## config.mk

```make
export PLATFORM = ihp-sg13g2
export DESIGN_NAME = sd_rr_fifo_sched
export DESIGN_NICKNAME = d
export VERILOG_FILES = /design/src/rtl/sd_rr_fifo_sched.sv
export SDC_FILE = /design/constraint.sdc
export NUM_CORES = 1
export LEC_CHECK = 0
export BUFFER_PORTS_ARGS = -buffer_cell sg13g2_buf_2
export CORE_MARGIN = 20
export CORE_UTILIZATION = 44
export CTS_CLUSTER_SIZE = 6
export DETAILED_ROUTE_END_ITERATION = 8
export GPL_TIMING_DRIVEN = 0
export PLACE_DENSITY = 0.8
export SLEW_MARGIN = 20
export SYNTH_ARGS = -nofsm -noshare
export SYNTH_HDL_FRONTEND = slang
export SYNTH_SLANG_ARGS = --single-unit
```

## constraint.sdc

```tcl
create_clock -name clk -period 1.08 [get_ports clk]
set_input_delay 0.216 -clock clk [delete_from_list [all_inputs] [get_ports clk]]
set_output_delay 0.216 -clock clk [all_outputs]
set_load 0.01 [all_outputs]
```

## src/rtl/sd_rr_fifo_sched.sv

```systemverilog
// Round-robin drain scheduler: grants one source FIFO at a time for up to
// `burst` words, then rotates priority; output word held in a single register.
module sd_rr_fifo_sched #(
   parameter  int unsigned inputs = 4,
   parameter  int unsigned width  = 8,
   parameter  int unsigned burst  = 4,
   localparam int unsigned isz    = $clog2(inputs),
   localparam int unsigned bsz    = $clog2(burst + 1)
) (
   input  logic                    clk,
   input  logic                    reset_n,
   input  logic [inputs-1:0]       c_srdy,
   output logic [inputs-1:0]       c_drdy,
   input  logic [inputs*width-1:0] c_data,
   output logic                    p_srdy,
   input  logic                    p_drdy,
   output logic [width-1:0]        p_data,
   output logic [isz-1:0]          p_grant
);

   typedef enum logic {
      ST_IDLE  = 1'b0,
      ST_GRANT = 1'b1
   } state_e;

   state_e           state_q;
   logic [isz-1:0]   g_q;
   logic [isz-1:0]   ptr_q;
   logic [bsz-1:0]   cnt_q;
   logic             p_srdy_q;
   logic [width-1:0] p_data_q;
   logic [isz-1:0]   p_grant_q;

   logic             out_rdy;
   logic             xfer_in;
   logic             arb_found;
   logic [isz-1:0]   arb_idx;
   logic [isz:0]     arb_scan;
   logic [isz-1:0]   g_next;
   logic [bsz-1:0]   cnt_inc;
   logic             burst_done;
   logic [width-1:0] sel_data;

   assign out_rdy    = ~p_srdy_q | p_drdy;
   assign xfer_in    = (state_q == ST_GRANT) & c_srdy[g_q] & out_rdy;
   assign g_next     = (g_q == isz'(inputs - 1)) ? '0 : g_q + isz'(1);
   assign cnt_inc    = cnt_q + bsz'(1);
   assign burst_done = (cnt_inc == bsz'(burst));

   // First requester at or after ptr_q, wrapping at inputs-1.
   always_comb begin
      arb_found = 1'b0;
      arb_idx   = '0;
      arb_scan  = '0;
      for (int unsigned k = 0; k < inputs; k++) begin
         arb_scan = {1'b0, ptr_q} + (isz+1)'(k);
         if (arb_scan >= (isz+1)'(inputs))
            arb_scan = arb_scan - (isz+1)'(inputs);
         if (!arb_found && c_srdy[arb_scan[isz-1:0]]) begin
            arb_found = 1'b1;
            arb_idx   = arb_scan[isz-1:0];
         end
      end
   end

   always_comb begin
      sel_data = '0;
      for (int unsigned i = 0; i < inputs; i++)
         if (g_q == isz'(i))
            sel_data = c_data[i*width +: width];
   end

   // At most one accept bit, only for the granted source.
   always_comb begin
      c_drdy = '0;
      if (state_q == ST_GRANT)
         c_drdy[g_q] = out_rdy;
   end

   always_ff @(posedge clk or negedge reset_n) begin
      if (!reset_n) begin
         state_q   <= ST_IDLE;
         g_q       <= '0;
         ptr_q     <= '0;
         cnt_q     <= '0;
         p_srdy_q  <= 1'b0;
         p_data_q  <= '0;
         p_grant_q <= '0;
      end else begin
         p_srdy_q <= xfer_in | (p_srdy_q & ~p_drdy);
         if (xfer_in) begin
            p_data_q  <= sel_data;
            p_grant_q <= g_q;
         end
         case (state_q)
            ST_IDLE: begin
               if (arb_found) begin
                  g_q     <= arb_idx;
                  cnt_q   <= '0;
                  state_q <= ST_GRANT;
               end
            end
            ST_GRANT: begin
               if (xfer_in) begin
                  cnt_q <= cnt_inc;
                  if (burst_done) begin
                     state_q <= ST_IDLE;
                     ptr_q   <= g_next;
                  end
               end else if (!c_srdy[g_q] && out_rdy) begin
                  // Source went empty with the output free: give up the grant.
                  state_q <= ST_IDLE;
                  ptr_q   <= g_next;
               end
            end
            default: state_q <= ST_IDLE;
         endcase
      end
   end

   assign p_srdy  = p_srdy_q;
   assign p_data  = p_data_q;
   assign p_grant = p_grant_q;

endmodule

```

==> results of run 1 <==
cell usage after synthesis (2+ instances only):
cell      instances
nand3b_1          3
nand3_1           2
mux2_1           12
a21oi_1           5
nand2_1           7
o21ai_1           3
nand2b_1          2
mux4_1            9
nor4_1            2
dfrbpq_1         19
a21o_1            4
buf_16            2
buf_2             2
and2_1            4
or2_1             3
nor3_1            2
inv_1             4
critical path, delay by kind of cell (launching register included):
family        cells  cell delay, ns
buf+inv           3            0.26
flops             1            0.23
simple gates      1            0.12
mux               2            0.36
flip-flops by register name (all words and copies together) (netlist names):
register	flops
ptr_q	2
g_q	2
p_srdy	1
p_data	8
p_grant	2
cnt_q	3
state_q	1
final timing paths:
path | startpoint | endpoint | slack (ns) | cells past startpoint
setup / recovery | g_q[0] | p_data[5] | -0.006 | 6
setup reg to reg | g_q[0] | p_data[5] | -0.006 | 6
min in group asynchronous | reset_n | p_data[1] | 0.32 | 2
max in group asynchronous | reset_n | cnt_q[0] | 0.45 | 3
hold reg to reg | p_grant[1] | p_grant[1] | 0.30 | 2
hold / removal | p_drdy | p_srdy | 0.27 | 3
report_power, final:
part / switching [mW] / total [mW] / internal (mW)
logic: 0.729 / 2.12 / 1.39
registers: 0.169 / 1.60 / 1.43
clock network: 0.152 / 0.247 / 0.0948
total: 1.05 / 3.97 / 2.92
cell usage in the layout (no fill, tap or decap), types with 2 or more instances in the layout:
cell type,count
a21o_1,4
a21oi_1,5
and2_1,4
buf_1,11
buf_16,6
buf_2,60
buf_8,3
dfrbpq_1,18
inv_1,4
mux2_1,12
mux4_1,9
nand2_1,7
nand2b_1,2
nand3_1,2
nand3b_1,3
nor3_2,2
nor4_1,2
o21ai_1,3
or2_1,3
cell type report:
cell class,count,area (µm²),share of cell area
Buffer,5,183,0.0626
Clock buffer,5,45.4,0.0155
Clock inverter,1,5.44,0.00186
Inverter,4,27.2,0.00929
Multi-Input combinational cell,64,996,0.340
Sequential cell,19,933,0.318
Timing Repair Buffer,70,738,0.252
per-layer routing:
layer / global-route usage / vias to the layer above / share of wire
Metal5: 0 / - / 0
Metal4: 0 / 2 / 0.039
Metal3: 0.0657 / 37 / 0.28
Metal2: 0.201 / 493 / 0.68
Metal1: - / 519 / -
timing repair:
action | 4_1_cts | 5_1_grt
setup endpoints to repair | 14 | 18
gates resized for setup | 25 | 4
pin swaps | 5 | 3
setup buffers | 8 | 4
kinds of logic (layout without fill, tap and decap cells):
group / count (synthesis) / count (layout) / share of synthesized area
buffers and inverters: 10 / 85 / 0.0738
XOR/XNOR: 1 / 1 / 0.00703
multiplexers: 21 / 21 / 0.272
flip-flops: 19 / 19 / 0.451
AO/OA/AOI/OAI: 14 / 14 / 0.0720
AND/OR/NAND/NOR: 28 / 28 / 0.125
per-stage QoR:
step | total power, mW | area (µm²) | TNS (ns) | setup WS, ns | std cells
after floorplan | 2.77 | 2060 | 0 | 0.0491 | 93
after CTS | 3.97 | 2910 | -0.572 | -0.0781 | 166
after detailed placement | 3.25 | 2590 | -1.92 | -0.242 | 152
after global routing | 4.15 | 2930 | -0.607 | -0.0864 | 168
after global placement | 3.16 | 2550 | -0.00400 | -0.00400 | 146
final | 3.97 | 2930 | -0.00743 | -0.00612 | 168
==> run metrics, run 1 <==
Fin. Hold Viols=0; vias per inst=6.26; final wirelength=5.43 mm; Slew Limit Headroom=0.905; min Tclk post-route=1.09 ns; failing checks=negative setup slack; Worst Hold Class=primary input to flip-flop; CP Launch Type=flip-flop; number of port buffers=53; Detail Route Antenna Nets=0; unrepaired setup endpoints after global routing=true; synth top area cells=dfrbpq_1 (45%), mux4_1 (17%), mux2_1 (11%); Worst Path Required=1.16 ns; WL Metal2=3.71 mm; Fill cells=205; Final Max Tran Viols=0; CORE AREA=4380 µm²; Clk Latency, worst-skew pair=0.20 ns; tap cells=0; fin crit share=1.01; Root Driver=buf_2; I/O pins=54; VDD IR max=0.0104 V; Syn Area/Cell=22.2 µm²; Critical Path AT=1.17 ns; crit-path max cell delay=0.23 ns; status=complete, but fails checks; LEAKAGE=117 nW; routed vias=1,051; Routability Congestion=0.503; final core occ=0.669; Worst-path clk slew=0.06 ns; die height=109 µm; Synth-to-Final Area Change=41.8%; num rows=17; cell area after synthesis=2060 µm²; GRT Util Overall=0.0619; syn_nets=132; FMAX=0.921 GHz; clk_skew=0.00783 ns; FF+latch count, synth=19; largest net degree at the start of global routing=9; routed length per instance=32.3 µm; DR pass1 iterations=4; Clock Sinks=19; Metal4 wire length=212 µm; YS warnings=1; Die Wd=109 µm; DP Wirelength=4.23 mm; TritonCTS buffer count=5; area share of the largest cell type after synthesis=0.451; Worst Tran Pin Value=0.239 ns; CTS Hold Bufs=0; number of diodes=0; DRC viols=0; CP dominant cell by count=buf_16; Layout Nets=208; Starting Density=0.471; Critical Path End Type=flip-flop; antenna violations before repair=0; pwr dens=1350 nW/µm²; total gr overflow=0; Netlist cell types=25; DIE AREA=11,800 µm²; Synth area leader=dfrbpq_1; Starting DRT DRC Count=61; worst path cell trace=mux4_1 -> nand3_1 -> buf_8 -> buf_16 -> buf_16 -> mux2_1; crit path max fanout=8; Metal3 WL post-DR=1.51 mm; fraction of layout cells with a size suffix above 1=0.435; final setup fails=2; MaxCap Viol Count=0; register area share after synthesis=0.451; predominant post-synthesis flop cell=dfrbpq_1; final worst slack=-0.00612 ns; max-fanout violation count=0; cells after synthesis=93; # H-tree levels=2; WHS=0.266 ns; vias in the first global route=1,045; Crit-path slowest cell=dfrbpq_2; CTS Buffer Depth=2; CP Class=flip-flop to flip-flop; TritonCTS clock tree=built; first-pass GRT wire length=7.79 mm
Note: power is estimated with default switching activity, not from simulation.
==> run 2, diff against run 1 <==
--- a/config.mk
+++ b/config.mk
@@ -5,13 +5,13 @@
 export SDC_FILE = /design/constraint.sdc
 export NUM_CORES = 1
 export LEC_CHECK = 0
-export BUFFER_PORTS_ARGS = -buffer_cell sg13g2_buf_2
 export CORE_MARGIN = 20
-export CORE_UTILIZATION = 44
+export CORE_UTILIZATION = 45
 export CTS_CLUSTER_SIZE = 6
 export DETAILED_ROUTE_END_ITERATION = 8
+export DONT_BUFFER_PORTS = 1
 export GPL_TIMING_DRIVEN = 0
-export PLACE_DENSITY = 0.8
+export PLACE_DENSITY = 0.67
 export SLEW_MARGIN = 20
 export SYNTH_ARGS = -nofsm -noshare
 export SYNTH_HDL_FRONTEND = slang
==> run 2 against run 1 <==
  * The flow now finishes without violations
  * Count of clock-buffer cells in the layout unchanged
  * Final area decreased by 21%
  * Largest cell class unchanged
  * Hold slack got worse by 0.15 ns
  * Combinational power decreased by 25%
  * Critical path type unchanged
  * Global-route usage decreased by 0.92 points
  * Sequential power increased by 4%
  * First-iteration DRC count decreased by 61%
  * Total power decreased by 11%
  * Sequential cell count unchanged
  * Cell count decreased by 34%
==> run metrics, run 2 (synthesized netlist as in run 1, its figures left out) <==
vias in the first global route=843; TNS Setup=0 ns; Metal4 wire length=42 µm; Synth-to-Final Area Change=12.2%; pwr dens=1520 nW/µm²; Detail Route Antenna Nets=0; FF-to-FF path depth=6; # H-tree levels=2; clk_skew=0.00797 ns; die height=108 µm; Worst Path Required=1.15 ns; GRT Util Overall=0.0527; FMAX=0.950 GHz; vias per inst=6.97; CTS Buffer Depth=2; Critical Path AT=1.13 ns; commonest non-fill, non-tap cell in the layout=dfrbpq_1; tap cells=0; max-fanout violation count=0; commonest non-fill, non-tap cells in the layout=dfrbpq_1 (18), mux2_1 (12), buf_1 (10); Die Wd=108 µm; Layout Nets=151; final wirelength=4.24 mm; DP Wirelength=3.42 mm; Fill cells=226; largest net degree at the start of global routing=20; VDD IR max=0.00895 V; antenna violations before repair=0; min Tclk post-route=1.05 ns; fraction of layout cells with a size suffix above 1=0.180; Worst-path clk slew=0.06 ns; unrepaired setup endpoints after global routing=true; MaxCap Viol Count=0; num rows=17; Metal3 WL post-DR=1.40 mm; Slew Limit Headroom=0.929; I/O pins=54; DIE AREA=11,600 µm²; CORE AREA=4320 µm²; Starting Density=0.478; Final Max Tran Viols=0; CP Launch Type=flip-flop; number of port buffers=0; Critical Path End Type=flip-flop; fin crit share=0.975; WL Metal2=2.80 mm; DRC viols=0; total gr overflow=0; Clk Latency, worst-skew pair=0.19 ns; first-pass GRT wire length=6.18 mm; final core occ=0.537; number of diodes=0; TritonCTS clock tree=built; routed length per instance=38.2 µm; final setup fails=0; CP Class=flip-flop to flip-flop; crit path max fanout=7; Clock Sinks=19; dpl cells=96; Starting DRT DRC Count=24; TritonCTS buffer count=5; max reg flops=8; Worst Hold Class=primary input to async pin; Non-Filler Instances=111; routed vias=774; Routability Congestion=0.530; LEAKAGE=143 nW; Fin. Hold Viols=0; DR pass1 iterations=4; Root Driver=buf_2; Worst Tran Pin Value=0.178 ns; status=complete, no violations
## run 2: cell types whose count changed in the layout (fill, tap and decap cells not counted), sizes merged
cell	change
buf	-57
## run 2: worst paths after layout
kind                          start   endpoint  slack, ns
hold / removal              reset_n     g_q[1]       0.12
hold reg to reg            cnt_q[2]   cnt_q[2]       0.33
min in group clk             p_drdy     p_srdy       0.20
setup / recovery             g_q[0]   cnt_q[1]       0.03
max in group asynchronous   reset_n  p_data[0]       0.93
setup reg to reg             g_q[0]   cnt_q[1]       0.03
## run 2: through the flow
stage	hold WS [ns]	cell area (µm²)	setup WS, ns	total power, mW
after CTS	0.123	2360	-0.0376	3.62
after global routing	0.101	2320	-0.0198	3.70
after detailed placement	0.311	2090	-0.224	3.02
final	0.119	2320	0.0269	3.52
after floorplan	0.287	2060	0.0491	2.77
after global placement	0.311	2060	0.00164	2.95
## run 2: worst max-delay path: stages (launching register included)
cell	delay, ns
dfrbpq_2	0.22
mux4_1	0.22
nand3_1	0.11
buf_8	0.11
buf_8	0.08
and2_1	0.08
a21o_1	0.11
## run 2: metal layers
metal	global-route usage	up-vias	part of all wire
Metal5	0	-	0
Metal4	0.00216	0	0.0099
Metal3	0.0661	8	0.33
Metal2	0.154	360	0.66
Metal1	-	406	-
## run 2: cell type report
| cell class | count | area, µm² | area share |
|---|---|---|---|
| sequential | 19 | 933 | 0.403 |
| timing repair buffer | 13 | 165 | 0.0713 |
| buffer | 5 | 140 | 0.0603 |
| clock buffer | 5 | 45.4 | 0.0196 |
| inverter | 4 | 23.6 | 0.0102 |
| multi-input combinational | 64 | 1010 | 0.434 |
| clock inverter | 1 | 5.44 | 0.00235 |
## run 2: where the power goes
part           total (mW)  switching, mW  internal (mW)
sequential           1.67          0.238           1.43
clock               0.245          0.150         0.0949
combinational        1.60          0.531           1.07
total                3.52          0.919           2.60
## run 2: timing repair
item	4_1_cts	5_1_grt
hold buffers	0	0
resized for setup	22	2
pin swaps	3	5
setup buffers	10	2
setup endpoints to repair	13	14
==> run 3, diff against run 2 <==
--- a/config.mk
+++ b/config.mk
@@ -11,7 +11,7 @@
 export DETAILED_ROUTE_END_ITERATION = 8
 export DONT_BUFFER_PORTS = 1
 export GPL_TIMING_DRIVEN = 0
-export PLACE_DENSITY = 0.67
+export PLACE_DENSITY = 0.64
 export SLEW_MARGIN = 20
 export SYNTH_ARGS = -nofsm -noshare
 export SYNTH_HDL_FRONTEND = slang
==> constraint.sdc (replaced) <==
create_clock -name clk -period 1.15 [get_ports clk]
set_input_delay 0.23 -clock clk [delete_from_list [all_inputs] [get_ports clk]]
set_output_delay 0.23 -clock clk [all_outputs]
set_load 0.01 [all_outputs]
==> run 3 against run 2 <==
  * Cell count decreased by 3.6%
  * Sequential power decreased by 6%
  * Hold slack improved by 0.0088 ns
  * Register-to-register slack about the same
  * Via count decreased by 5.4%
  * Routed wire length decreased by 1.0%
  * Core utilization increased by 0.76 points
  * Final area increased by 1.4%
  * Largest power group is now combinational logic
==> run metrics, run 3 (synthesized netlist as in run 1, its figures left out) <==
CORE AREA=4320 µm²; final wirelength=4.20 mm; status=complete, no violations; crit path max fanout=8; DP Wirelength=3.29 mm; # H-tree levels=2; CP Launch Type=flip-flop; TritonCTS buffer count=5; TritonCTS clock tree=built; largest net degree at the start of global routing=20; CTS Buffer Depth=2; Layout Nets=147; DRC viols=0; WHS=0.128 ns; Fill cells=236; Routability Congestion=0.532; TNS Setup=0 ns; Worst-path clk slew=0.06 ns; total gr overflow=0; die height=108 µm; FMAX=0.889 GHz; RR Startpoint=g_q[0]; MaxCap Viol Count=0; first-pass GRT wire length=6.13 mm; LEAKAGE=140 nW; Clk Latency, worst-skew pair=0.19 ns; GRT Util Overall=0.0521; number of diodes=0; Crit-path slowest cell=dfrbpq_2; routed vias=732; CP dominant cell by count=buf_16; crit-path max cell delay=0.21 ns; fraction of layout cells with a size suffix above 1=0.196; Clock Sinks=19; Starting Density=0.478; vias per inst=6.84; Worst Tran Pin Value=0.183 ns; num rows=17; routed length per instance=39.2 µm; Synth-to-Final Area Change=13.8%; CP Class=flip-flop to flip-flop; I/O pins=54; commonest non-fill, non-tap cells in the layout=dfrbpq_1 (18), mux2_1 (12), mux4_1 (9); Critical Path Source=g_q[0]; Starting DRT DRC Count=27; vias in the first global route=831; Root Driver=buf_2; Critical Path AT=1.20 ns; max-fanout violation count=0; Worst Hold Class=primary input to async pin; number of port buffers=0; buffers plus inverters on the worst setup path=4; final setup fails=0; pwr dens=1440 nW/µm²; fin crit share=0.978; unrepaired setup endpoints after global routing=true; Final Max Tran Viols=0; DIE AREA=11,600 µm²; VDD IR max=0.0179 V; antenna violations before repair=0; Critical Path End Type=flip-flop; Die Wd=108 µm; min Tclk post-route=1.13 ns; Metal4 wire length=24 µm; Top Family by Delay on Critical Path=multiplexers; tap cells=0; WL Metal2=2.84 mm; DR pass1 iterations=3; max reg flops=8; clk_skew=0.00970 ns; worst path cell trace=buf_16 -> mux4_1 -> nand3_1 -> buf_8 -> buf_16 -> buf_16 -> mux2_1; Detail Route Antenna Nets=0; Reg-to-Reg End=p_data[5]; r2r setup slk=0.02 ns; Metal3 WL post-DR=1.33 mm; Slew Limit Headroom=0.927; commonest non-fill, non-tap cell in the layout=dfrbpq_1; FF-to-FF path depth=7; Fin. Hold Viols=0; Worst Path Required=1.22 ns
run 3: final cells by class:
cell class | count | area, µm² | area share
clock inverters | 1 | 5.44 | 0.00232
multi-input cells | 64 | 1000 | 0.425
plain buffers | 6 | 198 | 0.0842
clock buffers | 5 | 45.4 | 0.0193
flip-flops and latches | 19 | 933 | 0.397
repair buffers | 8 | 145 | 0.0618
inverters | 4 | 23.6 | 0.0100
run 3: report_power, final:
part / switching [mW] / total (mW) / internal [mW]
Sequential: 0.218 / 1.57 / 1.35
Clock: 0.141 / 0.230 / 0.0891
Combinational: 0.504 / 1.59 / 1.08
Total: 0.863 / 3.38 / 2.52
run 3: repair_timing:
| item | CTS | global route |
|---|---|---|
| gates resized for setup | 17 | 6 |
| endpoints found under the setup margin | 12 | 9 |
| setup buffers | 5 | 1 |
| pin swaps | 3 | 3 |
| hold buffers | 0 | 0 |
run 3: stage by stage:
stage	power (mW)	worst slack [ns]	instance area [µm²]	instances	util
4_1_cts	3.30	0.00462	2300	107	0.532
3_5_place_dp	2.83	-0.152	2090	96	0.483
5_1_grt	3.56	-0.0160	2350	107	0.544
6_report	3.38	0.0250	2350	107	0.544
3_3_place_gp	2.77	0.0686	2060	93	0.478
2_1_floorplan	2.60	0.119	2060	93	-
run 3: worst max path at each step:
| stage | endpoint | cells after the start | slack, ns |
|---|---|---|---|
| after floorplan | p_data[4] | 6 | 0.12 |
| after global placement | p_data[5] | 6 | 0.07 |
| after detailed placement | p_data[6] | 7 | -0.15 |
| after CTS | c_drdy[2] | 5 | 0.005 |
| after global routing | p_data[5] | 7 | -0.02 |
| final | p_data[5] | 7 | 0.02 |
run 3: worst reg2reg max path, stage by stage, from the launching register on:
cell and delay, ns:
dfrbpq_2 0.21, buf_16 0.08, mux4_1 0.21, nand3_1 0.12, buf_8 0.11, buf_16 0.07
buf_16 0.07, mux2_1 0.13
run 3: metal layers:
layer	track usage	part of all wire	vias to the layer above
Metal1	-	-	397
Metal2	0.151	0.68	331
Metal3	0.0683	0.32	4
Metal4	0	0.0057	0
Metal5	0	0	-
